Note: the PDK is modified. The flow below ran on ASAP7 with modified .lib files, in which the cells' delays, pin capacitances and power were randomly rescaled. The results are therefore not those of the original ASAP7. The other PDK files (.lef, .gds, wire RC) are unchanged.

<file path="src/rtl/sort_frame_builder.sv">
// sort_frame_builder
//   Ingress side of the odd-even merge sort network. Each input port feeds a
//   small per-lane FIFO. Once per cycle, whenever the frame stage is free and
//   any FIFO holds a word, one sort frame is assembled: every lane contributes
//   either its FIFO head or a filler word that sorts last. The frame is held in
//   a single frame_valid/frame_ready register stage toward the sorter.
//
//   Ports
//     clk, rst     rising-edge clock, synchronous active-high reset
//     in_valid     per-lane word offered          [PORT_NUB]
//     in_ready     per-lane FIFO can accept       [PORT_NUB] (registered)
//     in_dst       per-lane destination port      [PORT_NUB*AW], lane i at [i*AW +: AW]
//     in_data      per-lane payload               [PORT_NUB*DATA_WIDTH]
//     frame_out    sort frame                     [PORT_NUB*W], lane i at [i*W +: W]
//     frame_valid  frame_out holds a frame
//     frame_ready  sorter accepts the frame this cycle
//     frame_cnt    frames accepted by the sorter, wraps at 2^16
//
//   Sort word layout (MSB first): {valid, dst, src, data}; the sorter keys on
//   {valid, dst}.

// Per-lane FIFO plus sort-word formatting for one lane.
//   push_valid/push_dst/push_data  incoming word
//   push_ready                     registered "not full"
//   pop                            frame register loads this cycle
//   nonempty                       FIFO head is valid
//   word                           sort word this lane contributes on load
module sort_frame_lane #(
  parameter int AW         = 3,
  parameter int DATA_WIDTH = 32,
  parameter int FIFO_DEPTH = 4,
  parameter int LANE       = 0,
  localparam int W         = 1 + 2*AW + DATA_WIDTH
) (
  input  logic                  clk,
  input  logic                  rst,
  input  logic                  push_valid,
  input  logic [AW-1:0]         push_dst,
  input  logic [DATA_WIDTH-1:0] push_data,
  input  logic                  pop,
  output logic                  push_ready,
  output logic                  nonempty,
  output logic [W-1:0]          word
);
  localparam int AW_F = $clog2(FIFO_DEPTH);
  localparam logic [AW_F:0] FULL = (AW_F+1)'(FIFO_DEPTH);
  localparam logic [AW-1:0] SRC  = AW'(LANE);

  typedef struct packed {
    logic [AW-1:0]         dst;
    logic [DATA_WIDTH-1:0] data;
  } entry_t;

  typedef struct packed {
    logic                  vld;
    logic [AW-1:0]         dst;
    logic [AW-1:0]         src;
    logic [DATA_WIDTH-1:0] data;
  } sort_word_t;

  entry_t            mem [FIFO_DEPTH];
  entry_t            head;
  logic [AW_F-1:0]   wr_ptr, rd_ptr;
  logic [AW_F:0]     cnt, cnt_nxt;
  logic              push, pop_eff;
  sort_word_t        sw;

  assign push     = push_valid & push_ready;
  assign nonempty = (cnt != '0);
  assign pop_eff  = pop & nonempty;
  assign cnt_nxt  = cnt + (AW_F+1)'(push) - (AW_F+1)'(pop_eff);
  assign head     = mem[rd_ptr];

  // Storage carries no reset; only pointers and count define what is valid.
  always_ff @(posedge clk) begin
    if (push) mem[wr_ptr] <= '{dst: push_dst, data: push_data};
  end

  // push_ready is computed from the next count so it is a pure register
  // toward the input side. It is held low while rst is asserted.
  always_ff @(posedge clk) begin
    if (rst) begin
      wr_ptr     <= '0;
      rd_ptr     <= '0;
      cnt        <= '0;
      push_ready <= 1'b0;
    end else begin
      if (push)    wr_ptr <= wr_ptr + 1'b1;
      if (pop_eff) rd_ptr <= rd_ptr + 1'b1;
      cnt        <= cnt_nxt;
      push_ready <= (cnt_nxt != FULL);
    end
  end

  // Empty lanes emit a filler with valid=0 and dst=all ones so it sorts last.
  always_comb begin
    sw.src = SRC;
    if (nonempty) begin
      sw.vld  = 1'b1;
      sw.dst  = head.dst;
      sw.data = head.data;
    end else begin
      sw.vld  = 1'b0;
      sw.dst  = '1;
      sw.data = '0;
    end
  end

  assign word = sw;
endmodule

module sort_frame_builder #(
  parameter int PORT_NUB   = 8,
  parameter int DATA_WIDTH = 32,
  parameter int FIFO_DEPTH = 4,
  localparam int AW        = $clog2(PORT_NUB),
  localparam int W         = 1 + 2*AW + DATA_WIDTH
) (
  input  logic                           clk,
  input  logic                           rst,
  input  logic [PORT_NUB-1:0]            in_valid,
  output logic [PORT_NUB-1:0]            in_ready,
  input  logic [PORT_NUB*AW-1:0]         in_dst,
  input  logic [PORT_NUB*DATA_WIDTH-1:0] in_data,
  output logic [PORT_NUB*W-1:0]          frame_out,
  output logic                           frame_valid,
  input  logic                           frame_ready,
  output logic [15:0]                    frame_cnt
);
  logic [PORT_NUB-1:0]        lane_ne;
  logic [PORT_NUB-1:0][W-1:0] lane_word;
  logic [PORT_NUB-1:0][W-1:0] frame_q;
  logic                       load;

  for (genvar i = 0; i < PORT_NUB; i++) begin : g_lane
    sort_frame_lane #(
      .AW(AW), .DATA_WIDTH(DATA_WIDTH), .FIFO_DEPTH(FIFO_DEPTH), .LANE(i)
    ) u_lane (
      .clk        (clk),
      .rst        (rst),
      .push_valid (in_valid[i]),
      .push_dst   (in_dst[i*AW +: AW]),
      .push_data  (in_data[i*DATA_WIDTH +: DATA_WIDTH]),
      .pop        (load),
      .push_ready (in_ready[i]),
      .nonempty   (lane_ne[i]),
      .word       (lane_word[i])
    );
  end

  // Frame stage is free when empty or being drained; load only if at least
  // one lane has real data, so all-filler frames are never emitted.
  assign load = (~frame_valid | frame_ready) & (|lane_ne);

  always_ff @(posedge clk) begin
    if (rst) begin
      frame_q     <= '0;
      frame_valid <= 1'b0;
      frame_cnt   <= '0;
    end else begin
      if (load) frame_q <= lane_word;
      frame_valid <= load | (frame_valid & ~frame_ready);
      if (frame_valid & frame_ready) frame_cnt <= frame_cnt + 16'd1;
    end
  end

  assign frame_out = frame_q;
endmodule

</file>
<file path="config.mk">
export PLATFORM = asap7
export DESIGN_NAME = sort_frame_builder
export DESIGN_NICKNAME = d
export VERILOG_FILES = /design/src/rtl/sort_frame_builder.sv
export SDC_FILE = /design/constraint.sdc
export NUM_CORES = 1
export LEC_CHECK = 0
export BC_NLDM_LIB_FILES = /design/modified/asap7sc7p5t_AO_RVT_FF_nldm_211120.lib /design/modified/asap7sc7p5t_INVBUF_RVT_FF_nldm_220122.lib /design/modified/asap7sc7p5t_OA_RVT_FF_nldm_211120.lib /design/modified/asap7sc7p5t_SIMPLE_RVT_FF_nldm_211120.lib /design/modified/asap7sc7p5t_SEQ_RVT_FF_nldm_220123.lib
export BUFFER_PORTS_ARGS = -buffer_cell BUFx2_ASAP7_75t_R
export CAP_MARGIN = 10
export CORE_MARGIN = 0.5
export CORE_UTILIZATION = 60
export CORNER = BC
export CTS_BUF_LIST = BUFx16f_ASAP7_75t_R
export DETAILED_ROUTE_END_ITERATION = 6
export PLACE_DENSITY = 0.82
export SYNTH_ARGS = -nofsm -noshare
export SYNTH_HDL_FRONTEND = slang
export SYNTH_SLANG_ARGS = --single-unit
</file>
<file path="constraint.sdc">
# times in ps, capacitances in fF
create_clock -name clk -period 230 [get_ports clk]
set_input_delay 34.5 -clock clk [delete_from_list [all_inputs] [get_ports clk]]
set_output_delay 34.5 -clock clk [all_outputs]
set_load 5 [all_outputs]
</file>
<file path="asap7_excerpts/config.mk">
# Excerpt of asap7/config.mk
# A value set with ?= is a default, which the design's own settings replace.
export DONT_USE_CELLS          = *x1p*_ASAP7* *xp*_ASAP7*
export DONT_USE_CELLS          += SDF* ICG*
export IO_PLACER_H             ?= M4
export IO_PLACER_V             ?= M5
export PLACE_DENSITY ?= 0.60
export MIN_ROUTING_LAYER       ?= M2
export MIN_CLK_ROUTING_LAYER   ?= M4
export MAX_ROUTING_LAYER       ?= M7
</file>
<file path="asap7_excerpts/tech.lef">
# Excerpt of asap7/lef/asap7_tech_1x_201209.lef
LAYER M1
  TYPE ROUTING ;
  DIRECTION VERTICAL ;
  PITCH 0.036 ;
  WIDTH 0.018 ;
END M1
LAYER M2
  TYPE ROUTING ;
  DIRECTION HORIZONTAL ;
  WIDTH 0.018 ;
  PITCH 0.045 0.036 ;
END M2
LAYER M3
  TYPE ROUTING ;
  DIRECTION VERTICAL ;
  PITCH 0.036 ;
  WIDTH 0.018 ;
END M3
LAYER M4
  TYPE ROUTING ;
  DIRECTION HORIZONTAL ;
  PITCH 0.048 ;
  WIDTH 0.024 ;
END M4
LAYER M5
  TYPE ROUTING ;
  DIRECTION VERTICAL ;
  PITCH 0.048 ;
  WIDTH 0.024 ;
END M5
LAYER M6
  TYPE ROUTING ;
  DIRECTION HORIZONTAL ;
  PITCH 0.064 ;
  WIDTH 0.032 ;
END M6
LAYER M7
  TYPE ROUTING ;
  DIRECTION VERTICAL ;
  PITCH 0.064 ;
  WIDTH 0.032 ;
  TYPE ROUTING ;
  DIRECTION VERTICAL ;
END M7
# Excerpt of asap7/lef/asap7sc7p5t_28_R_1x_220121a.lef
SITE asap7sc7p5t
  CLASS CORE ;
  SIZE 0.054 BY 0.270 ;
END asap7sc7p5t
</file>
<file path="asap7_excerpts/setRC.tcl">
# Excerpt of asap7/setRC.tcl
# kohm/um and fF/um, for estimates until the routed wires are extracted.
set_layer_rc -layer M2 -resistance 4.62311E-02 -capacitance 1.84542E-01
set_layer_rc -layer M3 -resistance 3.63251E-02 -capacitance 1.53955E-01
set_layer_rc -layer M4 -resistance 2.03083E-02 -capacitance 1.89434E-01
set_layer_rc -layer M5 -resistance 1.93005E-02 -capacitance 1.71593E-01
set_layer_rc -layer M6 -resistance 1.18619E-02 -capacitance 1.76146E-01
set_layer_rc -layer M7 -resistance 1.25311E-02 -capacitance 1.47030E-01
set_wire_rc -signal -resistance 3.23151E-02 -capacitance 1.73323E-01
set_wire_rc -clock -resistance 5.13971E-02 -capacitance 1.44549E-01
</file>
<file path="asap7_excerpts/modified/cells.lib">
/* modified .lib (not the original values) */
/* An excerpt, not the whole library; the values are the modified ones that the flow read. Cells:
   for some kinds of gate, the type with the most total area after synthesis (run 1). Some cells of
   the worst setup path after synthesis (run 1) are included. Some of that path's arcs have their
   delay table, with only the index points near the path's slews and loads. Of an arc's conditions,
   only those that set its delay on the path are kept. The other tables are samples, cut to their
   first index points. Units and nominal conditions, the same in each file, are given once.
   Everything else is left out. */
/* /design/modified/asap7sc7p5t_AO_RVT_FF_nldm_211120.lib (modified) */
library (asap7sc7p5t_AO_RVT_FF_nldm_211120) {
  delay_model : table_lookup;
  capacitive_load_unit (1,ff);
  leakage_power_unit : "1pW";
  time_unit : "1ps";
  voltage_unit : "1V";
  input_threshold_pct_fall : 50;
  input_threshold_pct_rise : 50;
  nom_voltage : 0.77;
  output_threshold_pct_fall : 50;
  output_threshold_pct_rise : 50;
  slew_lower_threshold_pct_fall : 10;
  slew_lower_threshold_pct_rise : 10;
  slew_upper_threshold_pct_fall : 90;
  slew_upper_threshold_pct_rise : 90;
  lu_table_template (delay_template_7x7_x1) {
    variable_1 : input_net_transition;
    variable_2 : total_output_net_capacitance;
  }
  power_lut_template (power_template_7x7_x1) {
    variable_1 : input_transition_time;
    variable_2 : total_output_net_capacitance;
  }
  cell (AO21x1_ASAP7_75t_R) {
    area : 0.08748;
    leakage_power () {
      value : 86.936;
    }
    pin (Y) {
      direction : output;
      function : "(A1 * A2) + (B)";
      timing () {
        related_pin : "A1";
        timing_sense : positive_unate;
        timing_type : combinational;
        cell_rise (delay_template_7x7_x1) {
          index_1 ("5, 10, 20");
          index_2 ("0.72, 1.44, 2.88");
          values ( \
            "9.10607, 10.7859, 13.7949", \
            "9.75446, 11.4371, 14.442", \
            "10.828, 12.5414, 15.5783" \
          );
        }
      }
      internal_power () {
        related_pin : "B";
        when : "(!A1 * !A2)";
        rise_power (power_template_7x7_x1) {
          index_1 ("5, 10, 20");
          index_2 ("0.72, 1.44, 2.88");
          values ( \
            "0.0959135, 0.100426, 0.104339", \
            "0.0913081, 0.0950211, 0.0990713", \
            "0.0886116, 0.0919773, 0.0962546" \
          );
        }
      }
    }
    pin (A1) {
      direction : input;
      capacitance : 0.725409;
    }
    pin (A2) {
      direction : input;
      capacitance : 0.741982;
    }
    pin (B) {
      direction : input;
      capacitance : 0.742322;
    }
  }
}
/* /design/modified/asap7sc7p5t_INVBUF_RVT_FF_nldm_220122.lib (modified) */
library (asap7sc7p5t_INVBUF_RVT_FF_nldm_211120) {
  lu_table_template (delay_template_7x7_x1) {
    variable_1 : input_net_transition;
    variable_2 : total_output_net_capacitance;
  }
  cell (BUFx2_ASAP7_75t_R) {
    area : 0.0729;
    leakage_power () {
      value : 177.436;
    }
    pin (Y) {
      direction : output;
      function : "A";
      timing () {
        related_pin : "A";
        timing_sense : positive_unate;
        timing_type : combinational;
        cell_rise (delay_template_7x7_x1) {
          index_1 ("5, 10, 20");
          index_2 ("2.88, 5.76, 11.52");
          values ( \
            "11.3593, 14.4352, 20.2552", \
            "12.5114, 15.5891, 21.4081", \
            "14.5502, 17.62, 23.4382" \
          );
        }
      }
    }
    pin (A) {
      direction : input;
      capacitance : 0.784777;
    }
  }
  cell (INVx1_ASAP7_75t_R) {
    area : 0.04374;
    leakage_power () {
      value : 71.7556;
    }
    pin (Y) {
      direction : output;
      function : "!A";
      timing () {
        related_pin : "A";
        timing_sense : negative_unate;
        timing_type : combinational;
        cell_rise (delay_template_7x7_x1) {
          index_1 ("5, 10");
          index_2 ("0.72, 1.44");
          values ( \
            "3.34624, 4.6186", \
            "4.2985, 5.70207" \
          );
        }
      }
    }
    pin (A) {
      direction : input;
      capacitance : 0.840971;
    }
  }
}
/* /design/modified/asap7sc7p5t_OA_RVT_FF_nldm_211120.lib (modified) */
library (asap7sc7p5t_OA_RVT_FF_nldm_211120) {
  lu_table_template (delay_template_7x7_x1) {
    variable_1 : input_net_transition;
    variable_2 : total_output_net_capacitance;
  }
  cell (OA211x2_ASAP7_75t_R) {
    area : 0.11664;
    leakage_power () {
      value : 124.153;
    }
    pin (Y) {
      direction : output;
      function : "(A1 * B * C) + (A2 * B * C)";
    }
    pin (A1) {
      direction : input;
      capacitance : 0.519519;
    }
    pin (A2) {
      direction : input;
      capacitance : 0.547602;
    }
    pin (B) {
      direction : input;
      capacitance : 0.419536;
    }
    pin (C) {
      direction : input;
      capacitance : 0.429371;
    }
  }
  cell (OA21x2_ASAP7_75t_R) {
    area : 0.10206;
    pin (Y) {
      direction : output;
      function : "(A1 * B) + (A2 * B)";
      timing () {
        related_pin : "A1";
        timing_sense : positive_unate;
        timing_type : combinational;
        cell_rise (delay_template_7x7_x1) {
          index_1 ("10, 20");
          index_2 ("1.44, 2.88");
          values ( \
            "11.2155, 12.8755", \
            "13.053, 14.6959" \
          );
        }
      }
    }
    pin (A1) {
      direction : input;
      capacitance : 0.593623;
    }
    pin (A2) {
      direction : input;
      capacitance : 0.62255;
    }
    pin (B) {
      direction : input;
      capacitance : 0.610868;
    }
  }
}
/* /design/modified/asap7sc7p5t_SIMPLE_RVT_FF_nldm_211120.lib (modified) */
library (asap7sc7p5t_SIMPLE_RVT_FF_nldm_250407) {
  lu_table_template (delay_template_7x7) {
    variable_1 : input_net_transition;
    variable_2 : total_output_net_capacitance;
  }
  power_lut_template (power_template_7x7) {
    variable_1 : input_transition_time;
    variable_2 : total_output_net_capacitance;
  }
  cell (AND2x4_ASAP7_75t_R) {
    area : 0.1458;
    cell_leakage_power : 354.599;
    leakage_power () {
      value : 354.599;
    }
    pin (Y) {
      direction : output;
      function : "(A * B)";
    }
    pin (A) {
      direction : input;
      capacitance : 1.11701;
    }
    pin (B) {
      direction : input;
      capacitance : 1.07643;
    }
  }
  cell (AND3x1_ASAP7_75t_R) {
    area : 0.08748;
    pin (Y) {
      direction : output;
      function : "(A * B * C)";
      timing () {
        related_pin : "B";
        timing_sense : positive_unate;
        timing_type : combinational;
        cell_rise (delay_template_7x7) {
          index_1 ("10, 20");
          index_2 ("0.72, 1.44, 2.88");
          values ( \
            "13.8205, 15.8462, 19.3197", \
            "15.2719, 17.3087, 20.7893" \
          );
        }
      }
    }
    pin (A) {
      direction : input;
      capacitance : 0.646789;
    }
    pin (B) {
      direction : input;
      capacitance : 0.606323;
    }
    pin (C) {
      direction : input;
      capacitance : 0.638963;
    }
  }
  cell (FAx1_ASAP7_75t_R) {
    area : 0.20412;
    cell_leakage_power : 317.037;
    leakage_power () {
      value : 317.037;
    }
    pin (CON) {
      direction : output;
      function : "(!A * !B) + (!A * !CI) + (!B * !CI)";
      timing () {
        related_pin : "B";
        timing_sense : negative_unate;
        timing_type : combinational;
        when : "(A * !CI)";
        cell_fall (delay_template_7x7) {
          index_1 ("5, 10, 20, 40");
          index_2 ("0.72, 1.44");
          values ( \
            "9.01771, 11.2534", \
            "10.038, 12.3035", \
            "12.1827, 14.4666", \
            "15.2508, 18.2053" \
          );
        }
      }
    }
    pin (SN) {
      direction : output;
      function : "(A * B * !CI) + (A * !B * CI) + (!A * B * CI) + (!A * !B * !CI)";
    }
    pin (A) {
      direction : input;
      capacitance : 2.51323;
    }
    pin (B) {
      direction : input;
      capacitance : 2.75764;
    }
    pin (CI) {
      direction : input;
      capacitance : 2.03109;
    }
  }
  cell (NAND2x1_ASAP7_75t_R) {
    area : 0.08748;
    cell_leakage_power : 117.567;
    leakage_power () {
      value : 117.567;
    }
    pin (Y) {
      direction : output;
      function : "(!A) + (!B)";
      timing () {
        related_pin : "A";
        timing_sense : negative_unate;
        timing_type : combinational;
        cell_rise (delay_template_7x7) {
          index_1 ("5, 10, 20");
          index_2 ("0.72, 1.44");
          values ( \
            "5.11826, 6.43975", \
            "6.20003, 7.52941", \
            "8.11424, 9.69599" \
          );
        }
      }
    }
    pin (A) {
      direction : input;
      capacitance : 1.15451;
    }
    pin (B) {
      direction : input;
      capacitance : 1.15619;
    }
  }
  cell (NOR2x1_ASAP7_75t_R) {
    area : 0.08748;
    cell_leakage_power : 46.7904;
    leakage_power () {
      value : 46.7904;
    }
    pin (Y) {
      direction : output;
      function : "(!A * !B)";
      timing () {
        related_pin : "A";
        timing_sense : negative_unate;
        timing_type : combinational;
        cell_rise (delay_template_7x7) {
          index_1 ("5, 10, 20");
          index_2 ("0.72, 1.44");
          values ( \
            "4.66781, 5.96741", \
            "5.50625, 6.84733", \
            "6.58643, 8.18536" \
          );
        }
      }
      internal_power () {
        related_pin : "B";
        rise_power (power_template_7x7) {
          index_1 ("5, 10, 20");
          index_2 ("0.72, 1.44");
          values ( \
            "0.402116, 0.411409", \
            "0.391784, 0.399491", \
            "0.389958, 0.393869" \
          );
        }
      }
    }
    pin (A) {
      direction : input;
      capacitance : 1.31822;
    }
    pin (B) {
      direction : input;
      capacitance : 1.33607;
    }
  }
  cell (OR3x1_ASAP7_75t_R) {
    area : 0.08748;
    cell_leakage_power : 81.5435;
    leakage_power () {
      value : 81.5435;
    }
    pin (Y) {
      direction : output;
      function : "(A) + (B) + (C)";
      timing () {
        related_pin : "C";
        timing_sense : positive_unate;
        timing_type : combinational;
        cell_fall (delay_template_7x7) {
          index_1 ("5, 10, 20");
          index_2 ("0.72, 1.44, 2.88");
          values ( \
            "18.5632, 20.9763, 24.98", \
            "19.3945, 21.8067, 25.8094", \
            "20.9951, 23.3961, 27.4007" \
          );
        }
      }
    }
    pin (A) {
      direction : input;
      capacitance : 0.869414;
    }
    pin (B) {
      direction : input;
      capacitance : 0.815539;
    }
    pin (C) {
      direction : input;
      capacitance : 0.859536;
    }
  }
  cell (TIELOx1_ASAP7_75t_R) {
    area : 0.04374;
    cell_leakage_power : 2.63067;
    leakage_power () {
      value : 2.63067;
    }
    pin (L) {
      direction : output;
      function : "0";
    }
  }
  cell (XNOR2x2_ASAP7_75t_R) {
    area : 0.16038;
    cell_leakage_power : 191.413;
    leakage_power () {
      value : 191.413;
    }
    pin (Y) {
      direction : output;
      function : "(A * B) + (!A * !B)";
      timing () {
        related_pin : "B";
        timing_sense : negative_unate;
        timing_type : combinational;
        when : "!A";
        cell_fall (delay_template_7x7) {
          index_1 ("5, 10");
          index_2 ("1.44, 2.88, 5.76");
          values ( \
            "14.736, 16.2928, 18.8434", \
            "15.4561, 17.0098, 19.5601" \
          );
        }
      }
    }
    pin (A) {
      direction : input;
      capacitance : 1.22293;
    }
    pin (B) {
      direction : input;
      capacitance : 1.1462;
    }
  }
}
/* /design/modified/asap7sc7p5t_SEQ_RVT_FF_nldm_220123.lib (modified) */
library (asap7sc7p5t_SEQ_RVT_FF_nldm_220123) {
  lu_table_template (delay_template_7x7) {
    variable_1 : input_net_transition;
    variable_2 : total_output_net_capacitance;
  }
  power_lut_template (passive_power_template_7x1) {
    variable_1 : input_transition_time;
  }
  cell (DFFHQNx1_ASAP7_75t_R) {
    area : 0.2916;
    leakage_power () {
      value : 179.331;
    }
    pin (QN) {
      direction : output;
      function : "IQN";
      timing () {
        related_pin : "CLK";
        timing_sense : non_unate;
        timing_type : rising_edge;
        cell_rise (delay_template_7x7) {
          index_1 ("5, 10, 20");
          index_2 ("2.88, 5.76");
          values ( \
            "26.7957, 32.5392", \
            "27.7655, 33.5219", \
            "29.4025, 35.1469" \
          );
        }
      }
    }
    pin (CLK) {
      direction : input;
      capacitance : 0.709934;
      internal_power () {
        when : "(!D * !QN)";
        fall_power (passive_power_template_7x1) {
          index_1 ("5, 10");
          values ( \
            "0.671543, 0.666122" \
          );
        }
      }
    }
    pin (D) {
      direction : input;
      capacitance : 0.845036;
    }
    ff (IQN,IQNN) {
      clocked_on : "CLK";
      next_state : "!D";
    }
  }
}
</file>
Results with the modified .lib:
# Cells and area after synthesis (run 1), for the excerpt's cell types
[synth_cell_usage] cell="DFFHQNx1" n=1506 total_area_um2=439.150
[synth_cell_usage] cell="AO21x1" n=1319 total_area_um2=115.386
[synth_cell_usage] cell="NOR2x1" n=1182 total_area_um2=103.401
[synth_cell_usage] cell="OA211x2" n=634 total_area_um2=73.950
[synth_cell_usage] cell="NAND2x1" n=572 total_area_um2=50.039
[synth_cell_usage] cell="INVx1" n=943 total_area_um2=41.247
[synth_cell_usage] cell="BUFx2" n=534 total_area_um2=38.929
[synth_cell_usage] cell="OA21x2" n=269 total_area_um2=27.454
[synth_cell_usage] cell="AND2x4" n=135 total_area_um2=19.683
[synth_cell_usage] cell="AND3x1" n=60 total_area_um2=5.249
[synth_cell_usage] cell="XNOR2x2" n=27 total_area_um2=4.330
[synth_cell_usage] cell="OR3x1" n=33 total_area_um2=2.887
[synth_cell_usage] cell="FAx1" n=8 total_area_um2=1.633
[synth_cell_usage] cell="TIELOx1" n=1 total_area_um2=0.044
[synth_cell_usage] cell="types not in the excerpt (18)" n=288 total_area_um2=30.662
[synth_cell_usage] cell="total" n=7511 total_area_um2=954.042

# Cell delays on the worst setup path before layout (run 1)
# OpenSTA, ideal clock, no wires.
[synth_path_start] path_kind="reg2reg" launch_clk_at_ps=0.0
[synth_path_arcs] cell="DFFHQNx1" arc="CLK -> QN" edges="rise -> rise" input_slew_ps=0.0 fanout=5 load_cap_fF=4.48 arc_delay_ps=29.0 out_arrival_ps=29.0
[synth_path_arcs] cell="OR2x2" arc="A -> Y" edges="rise -> rise" input_slew_ps=21.9 fanout=2 load_cap_fF=1.39 arc_delay_ps=18.0 out_arrival_ps=47.0
[synth_path_arcs] cell="BUFx2" arc="A -> Y" edges="rise -> rise" input_slew_ps=7.6 fanout=10 load_cap_fF=7.73 arc_delay_ps=17.0 out_arrival_ps=64.0
[synth_path_arcs] cell="AND3x1" arc="B -> Y" edges="rise -> rise" input_slew_ps=19.3 fanout=3 load_cap_fF=2.10 arc_delay_ps=18.8 out_arrival_ps=82.8
[synth_path_arcs] cell="OA21x2" arc="A1 -> Y" edges="rise -> rise" input_slew_ps=13.5 fanout=1 load_cap_fF=0.78 arc_delay_ps=11.1 out_arrival_ps=93.9
[synth_path_arcs] cell="BUFx2" arc="A -> Y" edges="rise -> rise" input_slew_ps=4.5 fanout=2 load_cap_fF=4.38 arc_delay_ps=12.8 out_arrival_ps=106.8
[synth_path_arcs] cell="FAx1" arc="B -> CON" edges="rise -> fall" input_slew_ps=12.0 fanout=1 load_cap_fF=1.21 arc_delay_ps=12.0 out_arrival_ps=118.8
[synth_path_arcs] cell="XOR2x2" arc="B -> Y" edges="fall -> rise" input_slew_ps=17.9 fanout=1 load_cap_fF=1.15 arc_delay_ps=16.3 out_arrival_ps=135.1
[synth_path_arcs] cell="XNOR2x2" arc="B -> Y" edges="rise -> fall" input_slew_ps=5.0 fanout=3 load_cap_fF=2.94 arc_delay_ps=16.3 out_arrival_ps=151.4
[synth_path_arcs] cell="OR3x1" arc="C -> Y" edges="fall -> fall" input_slew_ps=7.4 fanout=2 load_cap_fF=1.48 arc_delay_ps=21.5 out_arrival_ps=172.9
[synth_path_arcs] cell="OR3x1" arc="C -> Y" edges="fall -> fall" input_slew_ps=11.6 fanout=1 load_cap_fF=0.60 arc_delay_ps=19.2 out_arrival_ps=192.2
[synth_path_arcs] cell="AND3x1" arc="B -> Y" edges="fall -> fall" input_slew_ps=7.6 fanout=1 load_cap_fF=0.84 arc_delay_ps=9.4 out_arrival_ps=201.5
[synth_capture] arrival_time_ps=201.5 required_time_ps=226.2 slack_ps=24.6

Results with the modified .lib:
==> metrics.md, run 1 <==
| Metric | Value |
|---|---|
| Clock Sinks | `1506` |
| Grt total ovfl | `0` |
| Adder-cell share of the synthesized area | `0.00171` |
| Syn_area_per_cell | `0.127 µm²` |
| Core Rows | `147` |
| Sequential fraction of the synthesis area | `0.460` |
| Avg Vias per Cell | `7.21` |
| Slowest-stage cell, CP | `DFFHQNx1` |
| RSZ-0062 raised after global routing | `false` |
| Synthesized flop and latch total | `1506` |
| Detailed placement HPWL | `12400 µm` |
| Core area | `1580 µm²` |
| Area of the multi-input gates | `430 µm²` |
| Most used flip-flop cell after synthesis | `DFFHQNx1` |
| M2 wire length | `7180 µm` |
| XOR/XNOR Fraction of Synth Area | `0.00689` |
| Routed wire length | `20500 µm` |
| Leakage | `987 nW` |
| Clock transition at the registers of the reported paths | `21 ps` |
| Die Area | `1670 µm²` |
| Post-DR wirelength/cell | `2.15 µm` |
| DRC | `0` |
| CTS tree | `done` |
| Synth area leaders | `DFFHQNx1 46%, AO21x1 12%, NOR2x1 11%` |
| M4 wire len | `2410 µm` |
| Final Instance Area | `1110 µm²` |
| CTS Hold Bufs | `1304` |
| Total track usage | `0.144` |
| Dominant cell type by area after synthesis | `DFFHQNx1` |
| Post-CTS setup buffer count | `0` |
| Number of global-route vias before repair | `64018` |
| P&R area growth vs syn | `16.3%` |
| Final setup fails | `2` |
| Buf/Inv on CP | `1` |
| Violated checks | `setup timing` |
| Boundary Pins | `628` |
| CP peak stage delay | `36 ps` |
| Post-Syn Instances | `7511` |
| Setup Crit Path Kind | `reg -> reg` |
| Ratio of cells with drive above 1 in the final layout | `0.380` |
| Async SR Flop Fraction | `0` |
| Final worst slack | `-1.28 ps` |
| Cell area power density | `41700 nW/µm²` |
| Antenna viol nets, final | `0` |
| Worst Clk Skew | `10.3 ps` |
| Simple-gate share of the synthesized area | `0.209` |
| Inserted Clock Buffers | `67` |
| Peak supply drop | `14000 µV` |
| Hold Vio Cnt, Final | `0` |
| Slew margin rel. | `0.298` |
| Fin util | `0.702` |
| Commonest non-fill, non-tap cell in the layout | `BUFx2` |
| Root buf cell | `BUFx16f` |
| Maximum clock frequency | `4320 MHz` |
| Crit path cell chain | `AND3x2 > AND4x2 > AO21x2 > BUFx6f > AO21x1 > AND2x4` |
| Largest net degree at the start of global routing | `82` |
| Worst Tran Pin Value | `225 ps` |
| Worst Path Max Fanout | `56` |
| Period utilization | `1.01` |
| Storage cell area | `439 µm²` |
| Fill cells | `7009` |
| Die width | `40.9 µm` |
| CP delay by family, top | `simple AND/OR/NAND/NOR gates` |
| Run status | `finished, violations left` |
| Max-slew violations | `0` |
| Worst-Skew Late Latency | `64 ps` |
| IO Port Bufs | `615` |
| Max-Cap Viols | `0` |
| Data arrival, critical path | `284 ps` |
| Hold Crit Class | `in -> reg` |
| Wire length on M3 | `10300 µm` |
| Compound-Gate Fraction of Synth Area | `0.233` |
| DRT Pass-1 Iters | `5` |
| Number of distinct library cells after synthesis | `32` |
| Via count | `68653` |
| Clock buffer depth | `3` |
| Worst EP required | `282 ps` |
| RD Place Congestion | `0.559` |
| Initial Utilization | `0.604` |
| Largest family of logic cells by synthesized area | `compound AO/OA/AOI/OAI gates` |
| N_diodes | `0` |
| Startpoint types | `flop` |
| Tmin final | `231 ps` |
| CP Capture Type | `flop` |
| Commonest cells after routing, fill and taps aside | `1919 x BUFx2, 1498 x DFFHQNx1, 1319 x AO21x1, 1180 x NOR2x1, 953 x INVx1` |
| Top-area cell type share of the netlist area | `0.460` |
| Post_cts resized | `0` |
| Initial drt markers | `1625` |
| Nets | `9405` |
| Die H | `40.9 µm` |
| Mapped cell area | `954 µm²` |
| H-tree depth | `3` |
| Placed Area | `986 µm²` |
| Global-route wire length before repair | `31900 µm` |
| Syn. warnings | `1` |
[sequential cells by signal, summed over array words and instances, names as in the netlist, named ones only]
register / cells
g_lane.u_lane.mem: 1120
g_lane.u_lane.rd_ptr: 16
frame_cnt: 16
frame_out: 289
g_lane.u_lane.push_ready: 8
frame_valid: 1
g_lane.u_lane.wr_ptr: 16
g_lane.u_lane.cnt: 24
[final cells by class]
class / instances / share of cell area
Sequential cell: 1506 / 0.396
Multi-Input combinational cell: 4495 / 0.388
Timing Repair Buffer: 2081 / 0.143
Inverter: 943 / 0.0372
Clock buffer: 74 / 0.0214
Tap cell: 368 / 0.00967
Clock inverter: 46 / 0.00445
Tie cell: 12 / 0.000473
[path summary, 6_finish.rpt]
| path | from | end | slack (ps) | depth (start not counted) |
|---|---|---|---|---|
| setup / recovery | g_lane[1].u_lane.cnt[1] | frame_out[288] | -1 | 6 |
| hold / removal | in_data[229] | g_lane[7].u_lane.mem[1][5] | 12 | 5 |
| setup reg to reg | g_lane[1].u_lane.cnt[1] | frame_out[288] | -1 | 6 |
| hold reg to reg | g_lane[6].u_lane.push_ready | g_lane[6].u_lane.wr_ptr[0] | 28 | 2 |
[per-stage QoR]
stage	hold slack, ps	setup slack (ps)	setup TNS (ps)	std cells	power, mW
finish	11.8	-1.28	-1.76	9525	46.3
detailed placement	30.0	20.2	0	8101	37.8
CTS	0.00872	27.7	0	9525	46.1
global placement	29.8	23.4	0	8101	37.5
global route	2.89	12.4	0	9525	47.6
floorplan	29.1	24.6	0	7522	35.4
[cells in the mapped netlist (2+ instances only)]
| cell | number |
|---|---|
| BUFx2 | 534 |
| OR2x2 | 4 |
| BUFx3 | 3 |
| AND4x2 | 2 |
| DFFHQNx1 | 1506 |
| INVx1 | 943 |
| AOI21x1 | 7 |
| AND3x1 | 60 |
| AO21x1 | 1319 |
| NOR2x1 | 1182 |
| OR3x1 | 33 |
| NAND3x1 | 2 |
| BUFx12f | 2 |
| XNOR2x2 | 27 |
| NAND2x1 | 572 |
| FAx1 | 8 |
| AO221x1 | 18 |
| AND2x2 | 166 |
| OA211x2 | 634 |
| AND4x1 | 4 |
| OA21x2 | 269 |
| BUFx6f | 27 |
| OAI21x1 | 18 |
| OR4x1 | 12 |
| XOR2x2 | 14 |
| AND2x4 | 135 |
| OR5x1 | 4 |
| NOR3x1 | 2 |
[routing by layer]
metal / vias to the layer above / track usage
M7: - / 0
M6: 6 / 0
M1: 27317 / -
M4: 566 / 0.0340
M3: 4258 / 0.312
M2: 36498 / 0.330
M5: 8 / 0.0253
[worst reg2reg max path, stage delays in order (launching register included)]
cell	delay, ps
DFFHQNx1	36
AND3x2	28
AND4x2	25
AO21x2	26
BUFx6f	22
AO21x1	73
AND2x4	11
[cell families after synthesis]
group / after synthesis
flops: 1506
buf+inv: 1509
simple gates: 2180
compound gates: 2266
xor+xnor: 41
other cells: 1
fa+ha+maj: 8
[report_power, final]
part | internal, mW | leakage [nW] | switching, mW
registers | 16.3 | 270 | 3.70
clock network | 2.68 | 55.8 | 4.51
logic | 8.32 | 661 | 10.8
total | 27.3 | 987 | 19.0
Power figures use the tool's default switching activity.
==> run 2, diff against run 1 <==
- PLACE_DENSITY: 0.82 -> 0.88
Results with the modified .lib:
==> metrics.md, run 2 (synthesis gave the netlist of run 1 again) <==
| Metric | Value |
|---|---|
| DRC | `0` |
| Initial Utilization | `0.604` |
| Via count | `70838` |
| H-tree depth | `3` |
| Period utilization | `1.10` |
| Violated checks | `slew limit, setup timing` |
| Initial drt markers | `1957` |
| Post-DR wirelength/cell | `2.29 µm` |
| Total track usage | `0.154` |
| Maximum clock frequency | `3940 MHz` |
| IO Port Bufs | `615` |
| Boundary Pins | `628` |
| P&R area growth vs syn | `16.8%` |
| DP Cell Count | `8112` |
| Worst Path Max Fanout | `140` |
| Hold Crit Class | `in -> reg` |
| Final worst slack | `-24.0 ps` |
| Fill cells | `6021` |
| Buf/Inv on CP | `1` |
| Fin util | `0.706` |
| Hold Crit Start | `in_data[90]` |
| Final setup TNS | `-271 ps` |
| Slowest-stage cell, CP | `OA211x2` |
| Max reg flops | `1120` |
| Core Rows | `147` |
| Top reg by flops | `g_lane.u_lane.mem` |
| Antenna viol nets, final | `0` |
| Reg-to-reg slack, setup | `-24 ps` |
| CP peak stage delay | `48 ps` |
| Cell area power density | `42100 nW/µm²` |
| Startpoint types | `flop` |
| Commonest cells after routing, fill and taps aside | `1940 x BUFx2, 1498 x DFFHQNx1, 1319 x AO21x1, 1180 x NOR2x1, 956 x INVx1` |
| Worst Tran Pin Value | `364 ps` |
| Root buf cell | `BUFx16f` |
| Die H | `40.9 µm` |
| RSZ-0062 raised after global routing | `false` |
| DRT Pass-1 Iters | `6` |
| Die width | `40.9 µm` |
| Post-CTS setup buffer count | `0` |
| Crit path cell chain | `BUFx24 > OA211x2 > OA21x2 > AO21x1 > AND2x4` |
| Ratio of cells with drive above 1 in the final layout | `0.382` |
| Post_cts resized | `0` |
| Number of global-route vias before repair | `66337` |
| CP delay by family, top | `compound AO/OA/AOI/OAI gates` |
| CP Capture Type | `flop` |
| Clock buffer depth | `3` |
| Clock Sinks | `1506` |
| Tmin final | `254 ps` |
| Grt total ovfl | `0` |
| Peak supply drop | `14900 µV` |
| Leakage | `993 nW` |
| Worst-Skew Late Latency | `64 ps` |
| Clock transition at the registers of the reported paths | `30 ps` |
| Setup Crit Path Kind | `reg -> reg` |
| Run status | `finished, violations left` |
| Routed wire length | `21900 µm` |
| Avg Vias per Cell | `7.41` |
| Largest net degree at the start of global routing | `141` |
| Non-filler cells, final | `9561` |
| Hold endpoint | `g_lane[2].u_lane.mem[2][26]` |
| Hold Vio Cnt, Final | `0` |
| Die Area | `1670 µm²` |
| Area of the multi-input gates | `430 µm²` |
| Inserted Clock Buffers | `69` |
| RD Place Congestion | `0.583` |
| Max-slew violations | `61` |
| Data arrival, critical path | `311 ps` |
| Slew margin rel. | `-0.138` |
| N_diodes | `0` |
| Final setup fails | `16` |
| Worst Hold Depth | `5` |
| Design Power | `46.9 mW` |
| Worst reg2reg path endpoint | `frame_out[117]` |
| R2r worst-path depth | `5` |
| Storage cell area | `439 µm²` |
| Core area | `1580 µm²` |
| Max-Cap Viols | `0` |
| Nets | `9439` |
| Commonest non-fill, non-tap cell in the layout | `BUFx2` |
| Worst Clk Skew | `10.7 ps` |
| Worst EP required | `287 ps` |
| Global-route wire length before repair | `33800 µm` |
| Detailed placement HPWL | `13000 µm` |
| CTS tree | `done` |
## run 2: area by class of cell
cell class              instances  area share
tie cells                      12    0.000471
clock buffers                  78      0.0224
inverters                     943      0.0370
repair buffers               2113       0.145
well taps                     368     0.00963
multi-input cells            4495       0.386
clock inverters                46     0.00559
flip-flops and latches       1506       0.394
## run 2: repair_timing
item	CTS	global route
hold buffers	1325	0
hold endpoints to repair	1148	0
setup endpoints to repair	0	0
## run 2: metal layers
metal	track usage	routed length [µm]
M2	0.334	6910
M3	0.336	11200
M4	0.0392	2960
M5	0.0362	845
M6	0	25
M7	0.000232	4
## run 2: per-stage QoR
| stage | hold WS [ps] | worst slack, ps | cell area [µm²] |
|---|---|---|---|
| floorplan | 29.1 | 24.6 | 955 |
| global placement | 29.6 | 26.6 | 987 |
| detailed placement | 30.2 | 25.0 | 987 |
| CTS | 0.00731 | 32.5 | 1110 |
| global route | 5.46 | 17.6 | 1110 |
| finish | 9.28 | -24.0 | 1110 |
## run 2: power breakdown
| part | leakage, nW | total, mW | internal (mW) | switching, mW |
|---|---|---|---|---|
| sequential | 270 | 20.1 | 16.3 | 3.77 |
| clock | 59.4 | 7.45 | 2.83 | 4.62 |
| combinational | 664 | 19.3 | 8.34 | 11.0 |
## run 2: worst max path at each step
stage                      from                          end  slack (ps)  cells past startpoint
floorplan           frame_valid  g_lane[0].u_lane.push_ready          25                     11
global placement    frame_ready  g_lane[5].u_lane.push_ready          27                     10
detailed placement  frame_ready  g_lane[1].u_lane.push_ready          25                     10
CTS                 frame_valid  g_lane[5].u_lane.push_ready          32                      9
global route               flop               frame_out[128]          18                      5
finish                     flop               frame_out[117]         -24                      5
## run 2: tightest hold or removal path: stages
cell and delay [ps]:
BUFx2 8, BUFx2 10, BUFx2 9, BUFx2 11
AO21x1 11
==> run 3, diff against run 2 <==
- CORE_MARGIN: 0.5 -> 1.2
- CORE_UTILIZATION: 60 -> 54
- MAX_ROUTING_LAYER: not set -> M5
- PLACE_DENSITY: 0.88 -> 0.84
- clock period: 230 -> 208 ps (I/O delays scaled with it)
Results with the modified .lib:
==> metrics.md, run 3 (synthesis gave the netlist of run 1 again) <==
| Metric | Value |
|---|---|
| Worst EP required | `268 ps` |
| Total track usage | `0.173` |
| FF-to-FF Start | `frame_valid` |
| P&R area growth vs syn | `18.5%` |
| Post_cts resized | `0` |
| Crit path cell chain | `NOR2x1 > AND2x2 > OA21x2 > FAx1 > XOR2x2 > XNOR2x2 > OR3x1 > OR3x1 > AND3x1` |
| Largest net degree at the start of global routing | `72` |
| Avg Vias per Cell | `7.27` |
| Nets | `9677` |
| Worst Clk Skew | `16.2 ps` |
| DRC | `0` |
| Die width | `44.4 µm` |
| Core Rows | `155` |
| DRT Pass-1 Iters | `4` |
| N_diodes | `0` |
| Max reg flops | `1120` |
| Die Area | `1970 µm²` |
| Routed wire length | `22500 µm` |
| Worst Hold Depth | `5` |
| Setup Crit Path Kind | `reg -> reg` |
| IO Port Bufs | `615` |
| Slowest-stage cell, CP | `DFFHQNx1` |
| Die H | `44.4 µm` |
| Initial drt markers | `1705` |
| Fin util | `0.644` |
| Core area | `1760 µm²` |
| Post-DR wirelength/cell | `2.30 µm` |
| Final setup TNS | `0 ps` |
| Placed Area | `991 µm²` |
| Max-Cap Viols | `0` |
| Cell area power density | `45800 nW/µm²` |
| Worst reg2reg path endpoint | `g_lane[0].u_lane.push_ready` |
| Peak supply drop | `18200 µV` |
| DP Cell Count | `8168` |
| Clock Sinks | `1506` |
| Clock buffer depth | `3` |
| Via count | `71378` |
| Boundary Pins | `628` |
| Fill cells | `7062` |
| CTS tree | `done` |
| Hold endpoint | `g_lane[2].u_lane.cnt[0]` |
| R2r worst-path depth | `9` |
| Startpoint types | `flop` |
| Initial Utilization | `0.543` |
| Period utilization | `0.971` |
| Final setup fails | `0` |
| Hold Crit Class | `in -> reg` |
| Commonest non-fill, non-tap cell in the layout | `BUFx2` |
| Run status | `complete, no violations` |
| Max-slew violations | `0` |
| RD Place Congestion | `0.637` |
| Worst Tran Pin Value | `160 ps` |
| Reg-to-reg slack, setup | `6 ps` |
| Worst-Skew Late Latency | `72 ps` |
| Antenna viol nets, final | `0` |
| Root buf cell | `BUFx16f` |
| CP Capture Type | `flop` |
| Commonest cells after routing, fill and taps aside | `2140 x BUFx2, 1498 x DFFHQNx1, 1319 x AO21x1, 1180 x NOR2x1, 950 x INVx1` |
| Slew margin rel. | `0.499` |
| Non-filler cells, final | `9816` |
| Data arrival, critical path | `262 ps` |
| Detailed placement HPWL | `13800 µm` |
| Inserted Clock Buffers | `69` |
| Number of global-route vias before repair | `66897` |
| Tmin final | `202 ps` |
| Grt total ovfl | `0` |
| Hold Vio Cnt, Final | `0` |
| Final Instance Area | `1130 µm²` |
| Final hold slack | `11.0 ps` |
| RSZ-0062 raised after global routing | `false` |
| Ratio of cells with drive above 1 in the final layout | `0.398` |
| Global-route wire length before repair | `34600 µm` |
| H-tree depth | `3` |
| Clock transition at the registers of the reported paths | `17 ps` |
| Most used cell, CP | `OR3x1` |
| Maximum clock frequency | `4950 MHz` |
| CP peak stage delay | `33 ps` |
| Worst Path Max Fanout | `8` |
| Hold Crit Start | `in_valid[2]` |
| Leakage | `1020 nW` |
| Top reg by flops | `g_lane.u_lane.mem` |
[run 3: worst max path at each step]
stage	from	endpoint	slack (ps)	cells past startpoint
after floorplan	frame_valid	g_lane[0].u_lane.push_ready	3	11
after global placement	frame_ready	g_lane[5].u_lane.push_ready	6	10
after detailed placement	frame_ready	g_lane[1].u_lane.push_ready	5	10
after CTS	frame_valid	g_lane[3].u_lane.push_ready	6	9
after global routing	frame_valid	g_lane[7].u_lane.push_ready	1	8
final	frame_valid	g_lane[0].u_lane.push_ready	6	9
[run 3: timing repair]
item | CTS | global route
hold buffers | 1525 | 0
setup buffers | 0 | 2
endpoints found under the setup margin | 0 | 2
hold endpoints to repair | 1158 | 0
[run 3: cell type report]
| class | instances | area, µm² | area share |
|---|---|---|---|
| sequential | 1506 | 439 | 0.389 |
| tie | 12 | 0.525 | 0.000464 |
| timing repair buffer | 2351 | 179 | 0.159 |
| clock buffer | 78 | 25.0 | 0.0221 |
| clock inverter | 43 | 3.38 | 0.00299 |
| tap | 388 | 11.3 | 0.0100 |
| inverter | 943 | 41.3 | 0.0365 |
| multi-input combinational | 4495 | 430 | 0.381 |
[run 3: metrics by stage]
stage	power [mW]	setup slack [ps]
after floorplan	39.1	2.63
after global placement	41.6	6.12
after detailed placement	42.0	4.91
after CTS	51.3	5.66
after global routing	53.2	1.49
final	51.8	6.02
[run 3: power by group]
| group | switching, mW | internal, mW |
|---|---|---|
| clock network | 4.93 | 3.08 |
| registers | 4.15 | 18.1 |
| logic | 12.2 | 9.32 |
[run 3: layer usage]
metal  global-route usage  up-vias  routed length (µm)
M4                 0.0327      636                2750
M7                      -        -                   0
M6                      -        0                   0
M2                  0.293    37862                7460
M1                      -    27860                   -
M3                  0.292     5020               11600
M5                 0.0270        0                 761
[run 3: critical path, delay by kind of cell (launching register included)]
kind,cells,cell delay (ps)
compound gates,1,14
xor+xnor,2,35
fa+ha+maj,1,15
flops,1,33
simple gates,5,92
